==> config.mk <==
export PLATFORM = ihp-sg13g2
export DESIGN_NAME = b2_row_accum_flat
export DESIGN_NICKNAME = d
export VERILOG_FILES = /design/src/rtl/b2_row_accum_pkg.sv /design/src/rtl/b2_row_accum_if.sv /design/src/rtl/b2_row_accum_skew_delay.sv /design/src/rtl/b2_row_accum.sv /design/src/flat_wrapper.sv
export SDC_FILE = /design/constraint.sdc
export NUM_CORES = 1
export LEC_CHECK = 0
export BUFFER_PORTS_ARGS = -buffer_cell sg13g2_buf_4
export CAP_MARGIN = 20
export CORE_AREA = 20 20 152 155
export DETAILED_ROUTE_END_ITERATION = 16
export DIE_AREA = 0 0 172 175
export PLACE_DENSITY = 0.7
export SYNTH_ARGS = -nofsm -noshare
export SYNTH_HDL_FRONTEND = slang
export SYNTH_HIERARCHICAL = 1
export SYNTH_SLANG_ARGS = --single-unit
==> constraint.sdc <==
create_clock -name clk -period 1.9 [get_ports clk]
set_input_delay 0.095 -clock clk [delete_from_list [all_inputs] [get_ports clk]]
set_output_delay 0.095 -clock clk [all_outputs]
set_load 0.01 [all_outputs]
==> src/rtl/b2_row_accum_pkg.sv <==
// b2_pkg: shared widths, FSM state type and the ReLU/requant/saturate helper
// for the Block2 row accumulation stage.
package b2_pkg;

    localparam int IN_W  = 7;
    localparam int ACC_W = 11;
    localparam int OUT_W = 7;

    localparam logic signed [ACC_W-1:0] QMAX = ACC_W'((1 << OUT_W) - 1);

    typedef enum logic [1:0] {
        S_IDLE,
        S_RUN,
        S_DONE
    } state_t;

    // ReLU, arithmetic right shift, clamp to the unsigned output range.
    function automatic logic [OUT_W-1:0] relu_sat(
        input logic signed [ACC_W-1:0] s,
        input int unsigned             sh
    );
        logic signed [ACC_W-1:0] q;
        q = s >>> sh;
        if (s[ACC_W-1]) return '0;
        if (q > QMAX) return '1;
        return q[OUT_W-1:0];
    endfunction

endpackage

==> src/rtl/b2_row_accum_if.sv <==
// b2_row_accum_if: frame control, PE row results in, activations out.
// master drives start/bias/row_val/row_res; slave (the block) drives the rest.
interface b2_row_accum_if
    import b2_pkg::*;
#(
    parameter int ROWS = 3
) ();

    logic                    start;
    logic signed [ACC_W-1:0] bias;
    logic [ROWS-1:0]         row_val;
    logic [ROWS*IN_W-1:0]    row_res;
    logic [OUT_W-1:0]        out_data;
    logic                    out_val;
    logic                    frame_done;
    logic                    busy;
    logic                    err_misalign;

    modport master (
        output start, bias, row_val, row_res,
        input  out_data, out_val, frame_done, busy, err_misalign
    );

    modport slave (
        input  start, bias, row_val, row_res,
        output out_data, out_val, frame_done, busy, err_misalign
    );

endinterface

==> src/rtl/b2_row_accum_skew_delay.sv <==
// skew_delay: DEPTH-stage shift register of {val, res}; DEPTH 0 is a wire.
// Ports: clk, rst_n, clr (sync flush), in_val/in_res, out_val/out_res.
module skew_delay #(
    parameter int DEPTH = 1,
    parameter int W     = 7
) (
    input  logic         clk,
    input  logic         rst_n,
    input  logic         clr,
    input  logic         in_val,
    input  logic [W-1:0] in_res,
    output logic         out_val,
    output logic [W-1:0] out_res
);

    if (DEPTH == 0) begin : g_pass
        logic unused_pass;
        assign unused_pass = clk ^ rst_n ^ clr;
        assign out_val = in_val;
        assign out_res = in_res;
    end else begin : g_sr
        logic [DEPTH-1:0]        v;
        logic [DEPTH-1:0][W-1:0] r;

        always_ff @(posedge clk or negedge rst_n) begin
            if (!rst_n) begin
                v <= '0;
                r <= '0;
            end else if (clr) begin
                v <= '0;
                r <= '0;
            end else begin
                v[0] <= in_val;
                r[0] <= in_res;
                for (int i = 1; i < DEPTH; i++) begin
                    v[i] <= v[i-1];
                    r[i] <= r[i-1];
                end
            end
        end

        assign out_val = v[DEPTH-1];
        assign out_res = r[DEPTH-1];
    end

endmodule

==> src/rtl/b2_row_accum.sv <==
// b2_row_accum: deskews PE row results, sums them plus a per-frame bias,
// then ReLU / >>>SHIFT / saturate and streams activations with frame flags.
// Ports: clk, rst_n (async, active-low), bus (b2_row_accum_if.slave).
// Optional B2_MAXPOOL_EN: stride-2 max-pool, OUT_LEN/2 outputs per frame.
module b2_row_accum
    import b2_pkg::*;
#(
    parameter int ROWS     = 3,
    parameter int ROW_SKEW = 1,
    parameter int SHIFT    = 2,
    parameter int OUT_LEN  = 64
) (
    input  logic           clk,
    input  logic           rst_n,
    b2_row_accum_if.slave  bus
);

    localparam int CW = $clog2(OUT_LEN + 1);

    state_t                       state;
    logic                         run;
    logic                         clr;
    logic [ROWS-1:0]              d_val;
    logic [ROWS-1:0][IN_W-1:0]    d_res;
    logic                         all_v;
    logic                         any_v;
    logic                         acc;
    logic [CW-1:0]                cnt;
    logic signed [ACC_W-1:0]      bias_q;
    logic signed [ACC_W-1:0]      sum_c;
    logic signed [ACC_W-1:0]      sum_q;
    logic                         s1_v;
    logic                         s1_last;
    logic                         s2_v;
    logic                         s2_last;
    logic [OUT_W-1:0]             s2_act;
    logic                         fin_v;
    logic                         fin_last;
    logic [OUT_W-1:0]             fin_data;
    logic                         busy_q;
    logic                         done_q;
    logic                         err_q;

    assign run = (state == S_RUN);
    assign clr = (state == S_IDLE) && bus.start;

    // Row k waits (ROWS-1-k)*ROW_SKEW cycles so all rows line up with the last.
    for (genvar k = 0; k < ROWS; k++) begin : g_row
        skew_delay #(
            .DEPTH ((ROWS - 1 - k) * ROW_SKEW),
            .W     (IN_W)
        ) u_dly (
            .clk     (clk),
            .rst_n   (rst_n),
            .clr     (clr),
            .in_val  (bus.row_val[k] & run),
            .in_res  (bus.row_res[k*IN_W +: IN_W]),
            .out_val (d_val[k]),
            .out_res (d_res[k])
        );
    end

    assign all_v = &d_val;
    assign any_v = |d_val;
    assign acc   = run && all_v && (cnt < CW'(OUT_LEN));

    always_comb begin
        sum_c = bias_q;
        for (int k = 0; k < ROWS; k++) begin
            sum_c = sum_c + {{(ACC_W-IN_W){d_res[k][IN_W-1]}}, d_res[k]};
        end
    end

    always_ff @(posedge clk or negedge rst_n) begin
        if (!rst_n) begin
            sum_q   <= '0;
            s1_v    <= 1'b0;
            s1_last <= 1'b0;
            s2_act  <= '0;
            s2_v    <= 1'b0;
            s2_last <= 1'b0;
        end else begin
            s1_v    <= acc;
            s1_last <= acc && (cnt == CW'(OUT_LEN - 1));
            if (acc) sum_q <= sum_c;
            s2_v    <= s1_v;
            s2_last <= s1_last;
            if (s1_v) s2_act <= relu_sat(sum_q, SHIFT);
        end
    end

`ifdef B2_MAXPOOL_EN
    logic             ph;
    logic [OUT_W-1:0] hold;

    // First of each pair is parked in hold; the second emits the max.
    always_ff @(posedge clk or negedge rst_n) begin
        if (!rst_n) begin
            ph       <= 1'b0;
            hold     <= '0;
            fin_v    <= 1'b0;
            fin_last <= 1'b0;
            fin_data <= '0;
        end else begin
            fin_v    <= 1'b0;
            fin_last <= 1'b0;
            if (clr) begin
                ph <= 1'b0;
            end else if (s2_v) begin
                if (!ph) begin
                    hold <= s2_act;
                    ph   <= 1'b1;
                end else begin
                    fin_v    <= 1'b1;
                    fin_last <= s2_last;
                    fin_data <= (s2_act > hold) ? s2_act : hold;
                    ph       <= 1'b0;
                end
            end
        end
    end
`else
    assign fin_v    = s2_v;
    assign fin_last = s2_last;
    assign fin_data = s2_act;
`endif

    always_ff @(posedge clk or negedge rst_n) begin
        if (!rst_n) begin
            state  <= S_IDLE;
            cnt    <= '0;
            bias_q <= '0;
            busy_q <= 1'b0;
            done_q <= 1'b0;
            err_q  <= 1'b0;
        end else begin
            done_q <= 1'b0;
            unique case (state)
                S_IDLE: begin
                    if (bus.start) begin
                        state  <= S_RUN;
                        bias_q <= bus.bias;
                        cnt    <= '0;
                        err_q  <= 1'b0;
                        busy_q <= 1'b1;
                    end
                end
                S_RUN: begin
                    if (acc) cnt <= cnt + CW'(1);
                    if (any_v && !all_v) err_q <= 1'b1;
                    if (fin_v && fin_last) begin
                        state  <= S_DONE;
                        busy_q <= 1'b0;
                        done_q <= 1'b1;
                    end
                end
                S_DONE: state <= S_IDLE;
                default: state <= S_IDLE;
            endcase
        end
    end

    assign bus.out_data     = fin_data;
    assign bus.out_val      = fin_v;
    assign bus.frame_done   = done_q;
    assign bus.busy         = busy_q;
    assign bus.err_misalign = err_q;

endmodule

==> src/flat_wrapper.sv <==
// flat-port wrapper written by rule: the top's interface ports become plain ports
module b2_row_accum_flat import b2_pkg::*;
#(
    parameter int ROWS     = 3,
    parameter int ROW_SKEW = 1,
    parameter int SHIFT    = 2,
    parameter int OUT_LEN  = 64
)
  (clk, rst_n, bus_start, bus_bias, bus_row_val, bus_row_res, bus_out_data, bus_out_val, bus_frame_done, bus_busy, bus_err_misalign);
  b2_row_accum_if #(.ROWS(ROWS)) bus_i ();
  input  logic clk;
  input  logic rst_n;
  input wire logic [$bits(bus_i.start)-1:0] bus_start;
  input wire logic [$bits(bus_i.bias)-1:0] bus_bias;
  input wire logic [$bits(bus_i.row_val)-1:0] bus_row_val;
  input wire logic [$bits(bus_i.row_res)-1:0] bus_row_res;
  output wire logic [$bits(bus_i.out_data)-1:0] bus_out_data;
  output wire logic [$bits(bus_i.out_val)-1:0] bus_out_val;
  output wire logic [$bits(bus_i.frame_done)-1:0] bus_frame_done;
  output wire logic [$bits(bus_i.busy)-1:0] bus_busy;
  output wire logic [$bits(bus_i.err_misalign)-1:0] bus_err_misalign;
  assign bus_i.start = bus_start;
  assign bus_i.bias = bus_bias;
  assign bus_i.row_val = bus_row_val;
  assign bus_i.row_res = bus_row_res;
  assign bus_out_data = bus_i.out_data;
  assign bus_out_val = bus_i.out_val;
  assign bus_frame_done = bus_i.frame_done;
  assign bus_busy = bus_i.busy;
  assign bus_err_misalign = bus_i.err_misalign;
  b2_row_accum #(.ROWS(ROWS), .ROW_SKEW(ROW_SKEW), .SHIFT(SHIFT), .OUT_LEN(OUT_LEN)) u_core (.clk(clk), .rst_n(rst_n), .bus(bus_i));
endmodule
**Word level (Yosys, flattened, before mapping)**

Cells that the tools add are included.

- Register bits after elaboration: 69
- Latch bits: 0
- RAM bits: 0
- ROM bits: 0
- Input port bits: 38
- Output and inout bits: 11
- Logic and storage cells: 75
- Memories: 0

- Add/subtract/negate cells: 4
- Multipliers: 0
- Divide/modulo/power cells: 0
- Magnitude comparators: 2
- Equal/unequal tests: 6
- Shifts and indexed selects: 0
- Muxes and demuxes: 27
- Bitwise operators: 3
- Reductions and logical operators: 16

Operators by type and width:

| kind | number |
|---|---|
| $mux 7 | 7 |
| $add 11x11->11 | 3 |
| $mux 14 | 1 |
| $pmux 7 s2 | 1 |
| $mux 1 | 12 |
| $reduce_and 3->1 | 4 |
| $gt 9x8->1 const B | 1 |
| $ne 2x2->1 const B | 4 |
| $add 7x1->7 const B | 1 |
| $eq 7x6->1 const B | 1 |
| $lt 7x7->1 const B | 1 |
| $logic_and 1x1->1 | 6 |
| $mux 2 | 3 |
| $pmux 1 s2 | 2 |
| $pmux 2 s2 | 1 |
| $reduce_and 2->1 | 2 |
| $and 1x1->1 | 3 |
| $reduce_or 3->1 | 1 |
| $eq 2x1->1 const B | 1 |
| $logic_not 2->1 | 1 |
| $reduce_bool 2->1 | 1 |
| $logic_not 1->1 | 1 |

**Longest topological paths before layout**

- Word-level depth: 7
- Mapped depth: 12
- Depth with buffers taken out: 11

**Hierarchy**

The synthesis kept the hierarchy.

By module, submodules not included:

| module | instances | cells each | area an instance (um^2) | sequential area each (um^2) |
|---|---|---|---|---|
| b2_row_accum | 1 | 360 | 5241.5 | 2106.5 |
| skew_delay (u_core.g_row[0].u_dly) | 1 | 40 | 1061.4 | 783.8 |
| skew_delay (u_core.g_row[1].u_dly) | 1 | 16 | 464.5 | 391.9 |
| skew_delay (u_core.g_row[2].u_dly) | 1 | 8 | 58.1 | 0.0 |

**Worst setup path after synthesis**

OpenSTA, ideal clock, no wires.

- Path type: register to register
- From: reg u_core.g_row[0].u_dly.g_sr.r (netlist bit u_core/g_row[0].u_dly/out_res[1])
- To: reg u_core.sum_q[7]
- Setup time: 0.126 ns
- Arrival: 1.524 ns
- Required time: 1.774 ns
- Slack: 0.250 ns
- Cell stages (with the launch flop): 13
- Path buffers: 1
- Period minus slack after synthesis: 1.650 ns
- Cells stage by stage: dfrbpq_1 -> buf_1 -> xor2_1 -> xor2_1 -> o21ai_1 -> nand3_1 -> a21oi_1 -> a21o_1 -> nand2_1 -> or3_1 -> nand4_1 -> xnor2_1 -> o21ai_1

- Word-level cells in the longest chain between the ends: 3

Ends and longest elaborated chain:

| item | RTL line | text |
|---|---|---|
| start: declaration | b2_row_accum_skew_delay.sv:23 | `logic [DEPTH-1:0][W-1:0] r;` |
| start signal: indexed assignment | b2_row_accum_skew_delay.sv:37 | `r[i] <= r[i-1];` |
| $add 11x11->11 (3 in a row) | b2_row_accum.sv:70 | `sum_c = sum_c + {{(ACC_W-IN_W){d_res[k][IN_W-1]}}, d_res[k]};` |
| end signal: assignment | b2_row_accum.sv:85 | `if (acc) sum_q <= sum_c;` |
| end: declaration | b2_row_accum.sv:31 | `logic signed [ACC_W-1:0] sum_q;` |

No other way between the ends.
A chain may end at the register's enable or synchronous reset.

**Worst setup path after layout**

- From: reg u_core.g_row[1].u_dly.g_sr.r (netlist bit u_core/g_row[1].u_dly/out_res[5])
- To: reg u_core.sum_q[9]

- Word-level cells in the longest chain between the ends: 2

Ends and longest elaborated chain:

| item | RTL line |
|---|---|
| start: declaration | b2_row_accum_skew_delay.sv:23 |
| start signal: indexed assignment | b2_row_accum_skew_delay.sv:37 |
| $add 11x11->11 (2 in a row) | b2_row_accum.sv:70 |

No other way between the ends.

==> reports/summary.txt <==
status: finished with violations
failing checks: max-fanout violations
share of cells above drive strength 1: 15.9%
Sw Share: 26.1%
Max clock buf depth: 2
HPWL Detailed: 9160 um
Mapped Cells: 424
die height: 175 um
pin count of the biggest net entering global routing: 17
antenna cells: 0
Clock Power Share: 21.6%
Data arrival, critical path: 2.06 ns
r2r worst-path depth: 11
syn_area_per_cell: 16.1 um^2
Rows: 35
DP Worst Slack: 0.0668 ns
Tot GR Track Use: 5.62%
WP data required: 2.12 ns
Skew-Pair Late Insertion Delay: 0.34 ns
Max Clock Freq: 544 MHz
Final Cell Area: 8500 um^2
initial core utilization: 39.2%
cell taking the most area after synthesis: dfrbpq_1
max_cap viols: 0
CTS Sinks: 67
post-route ant nets: 0
WL Metal4: 443 um
WS Path Type: flip-flop to flip-flop
CP Max Fanout: 3
Worst Hold Path Cells: 5
Metal3 WL: 4550 um
Flop pwr share: 50.6%
initial antenna violation count: 0
slowest CP cell: o21ai_1
combinational fraction of design power: 27.8%
post-DR vias/cell: 5.78
dpl cells: 478
via count: 3128
syn nets: 462
# DRC: 0
Root Driver: buf_4
final worst clock skew: 0.00817 ns
PD cells: 579 nW/um^2
Well Taps: 0
Reg clk slew, reported paths: 0.03 ns
IO buf count: 48
Area contributors post-synth: dfrbpq_1 (48%), o21ai_1 (6.4%), xnor2_1 (6.2%)
first-iteration detailed-routing DRC count: 162
Die Area: 30100 um^2
r2r setup slk: 0.06 ns
max-fanout violation count: 1
Top Ports: 49
CTS tree: built
fin crit share: 96.8%
commonest cells after routing, fill and taps aside: dfrbpq_1 (66), buf_4 (49), o21ai_1 (48), nor2_1 (45), nand2_1 (37)
fin cells: 541
TritonRoute pass-1 iters: 4
vias in the first global route: 3084
global-route wire length before repair: 19200 um
top cell type's share of synthesized area: 48.1%
# setup viols final: 0
Distinct cells, synth: 33
CP startpoint kind: flip-flop
CTS buffer count: 17
Top FF cell, synth: dfrbpq_1
GPL Wtd Cong: 0.514
RSZ-0062 raised after global routing: true
Slew Limit Fails: 0
Final min period: 1.84 ns
leakage power: 615 nW
Max rail drop VDD: 6.36 mV
htree depth: 4
Max-Slew Margin vs Limit: 88.4%
Hold Crit Class: input pin to flip-flop
CP dominant cell by count: nand3_1
CP Capture Type: flip-flop
Synth-to-Final Area Change: 24.6%
GR Overflow Total: 0
Slew @ Worst Pin: 0.290 ns
DRT Metal2 WL: 7060 um
# nets final: 568
core area: 17400 um^2
area of the mapped netlist: 6830 um^2
Die Wd: 172 um
Cell Area, Placed: 7530 um^2
wire length per cell: 22.3 um
most common cell after layout, fill and taps aside: dfrbpq_1
Routed WL: 12100 um
worst-path cell chain: xor2_1 -> xnor2_1 -> o21ai_1 -> nand3_1 -> a221oi_1 -> nand3_1 -> a21oi_2 -> o21ai_1 -> a221oi_1 -> nand3b_1 -> nand3_1
Final WS setup: 0.0609 ns
sum of negative setup slack: 0 ns
register bit total from synthesis: 67
final hold violation count: 0
slowest stage delay, CP: 0.20 ns
Internal Power: 0.00364 W
synth warn: 7
post-synthesis sequential area ratio: 48.1%
Psw: 0.00128 W
==> metrics by stage <==
step	power, W	hold slack [ns]	utilization [%]
floorplan	0.00341	0.184	-
global placement	0.00376	0.186	43.3
detailed placement	0.00381	0.201	43.3
CTS	0.00492	0.141	48.6
global route	0.00519	0.134	48.9
finish	0.00492	0.154	48.9
==> sequential cells by signal, summed over array words and instances (netlist names) <==
signal                      cells
u_core/g_row.u_dly/out_res     14
u_core/sum_q                    9
u_core/g_row.u_dly/g_sr.v       2
u_core/bus.err_misalign         1
u_core/cnt                      7
u_core/fin_last                 1
u_core/g_row.u_dly/g_sr.r       7
u_core/bus.frame_done           1
u_core/bus.out_data             7
u_core/state                    2
u_core/s1_last                  1
u_core/bus.out_val              1
u_core/bus.busy                 1
u_core/s1_v                     1
u_core/bias_q                  11
u_core/g_row.u_dly/out_val      1
==> worst paths after layout <==
check                                                 start                       to
setup / recovery           u_core/g_row[1].u_dly/out_res[5]          u_core/sum_q[9]
hold / removal                               bus_row_val[2]  u_core/bus.err_misalign
setup reg to reg           u_core/g_row[1].u_dly/out_res[5]          u_core/sum_q[9]
hold reg to reg                              u_core/s1_last          u_core/fin_last
max in group asynchronous                             rst_n         u_core/bias_q[9]
min in group asynchronous                             rst_n  u_core/bus.err_misalign
==> per-layer routing <==
metal / global-route usage [%] / part of all wire [%]
Metal2: 15.4 / 59
Metal3: 7.79 / 38
Metal4: 0.0446 / 3.7
Metal5: 0 / 0
==> power by group through the flow <==
| stage | combinational, W | clock [W] | sequential [W] |
|---|---|---|---|
| global placement | 0.00126 | 0 | 0.00250 |
| detailed placement | 0.00131 | 0 | 0.00251 |
| global route | 0.00152 | 0.00115 | 0.00252 |
| CTS | 0.00135 | 0.00108 | 0.00249 |
| finish | 0.00137 | 0.00106 | 0.00249 |
| floorplan | 0.000951 | 0 | 0.00246 |
==> Yosys cell counts, types with 2 or more instances <==
master,count
nor2_1,45
o21ai_1,48
a21oi_1,22
and3_1,7
a221oi_1,6
xor2_1,7
dfrbpq_1,67
nand4_1,3
a22oi_1,7
nor2_2,2
xnor2_1,29
or3_1,4
or2_1,4
nor2b_1,18
nor3_1,7
nand3_1,11
buf_1,20
nand2b_1,6
inv_1,17
mux2_1,14
nor2b_2,10
nand2_1,38
and2_1,12
nor4_1,2
a21o_1,9
nand3b_1,2
==> layout make-up <==
| cell class | instances | area (um^2) |
|---|---|---|
| clock buffer | 17 | 392 |
| inverter | 18 | 99.8 |
| clock inverter | 13 | 70.8 |
| multi-input combinational | 317 | 3260 |
| sequential | 67 | 3280 |
| fill | 1004 | 8900 |
| timing repair buffer | 109 | 1400 |
==> critical path, delay by kind of cell, from the launching register on <==
kind             cells  cell delay [ns]
flip-flops           1             0.19
AND/OR/NAND/NOR      4             0.48
XOR/XNOR             2             0.23
AO/OA/AOI/OAI        5             0.82
==> timing repair <==
item                                    4_1_cts  5_1_grt
gates resized for setup                       0        5
setup buffers                                 0        5
endpoints found under the setup margin        0        4
endpoints found under the hold margin        30        0
hold buffers                                 28        0
==> cells by family after synthesis <==
group / share of synthesized area, %
compound gates: 13.6
mux: 3.72
xor+xnor: 7.66
simple gates: 22.6
buf+inv: 4.39
flops: 48.1
No activity file was read; power rests on OpenSTA's default activity.
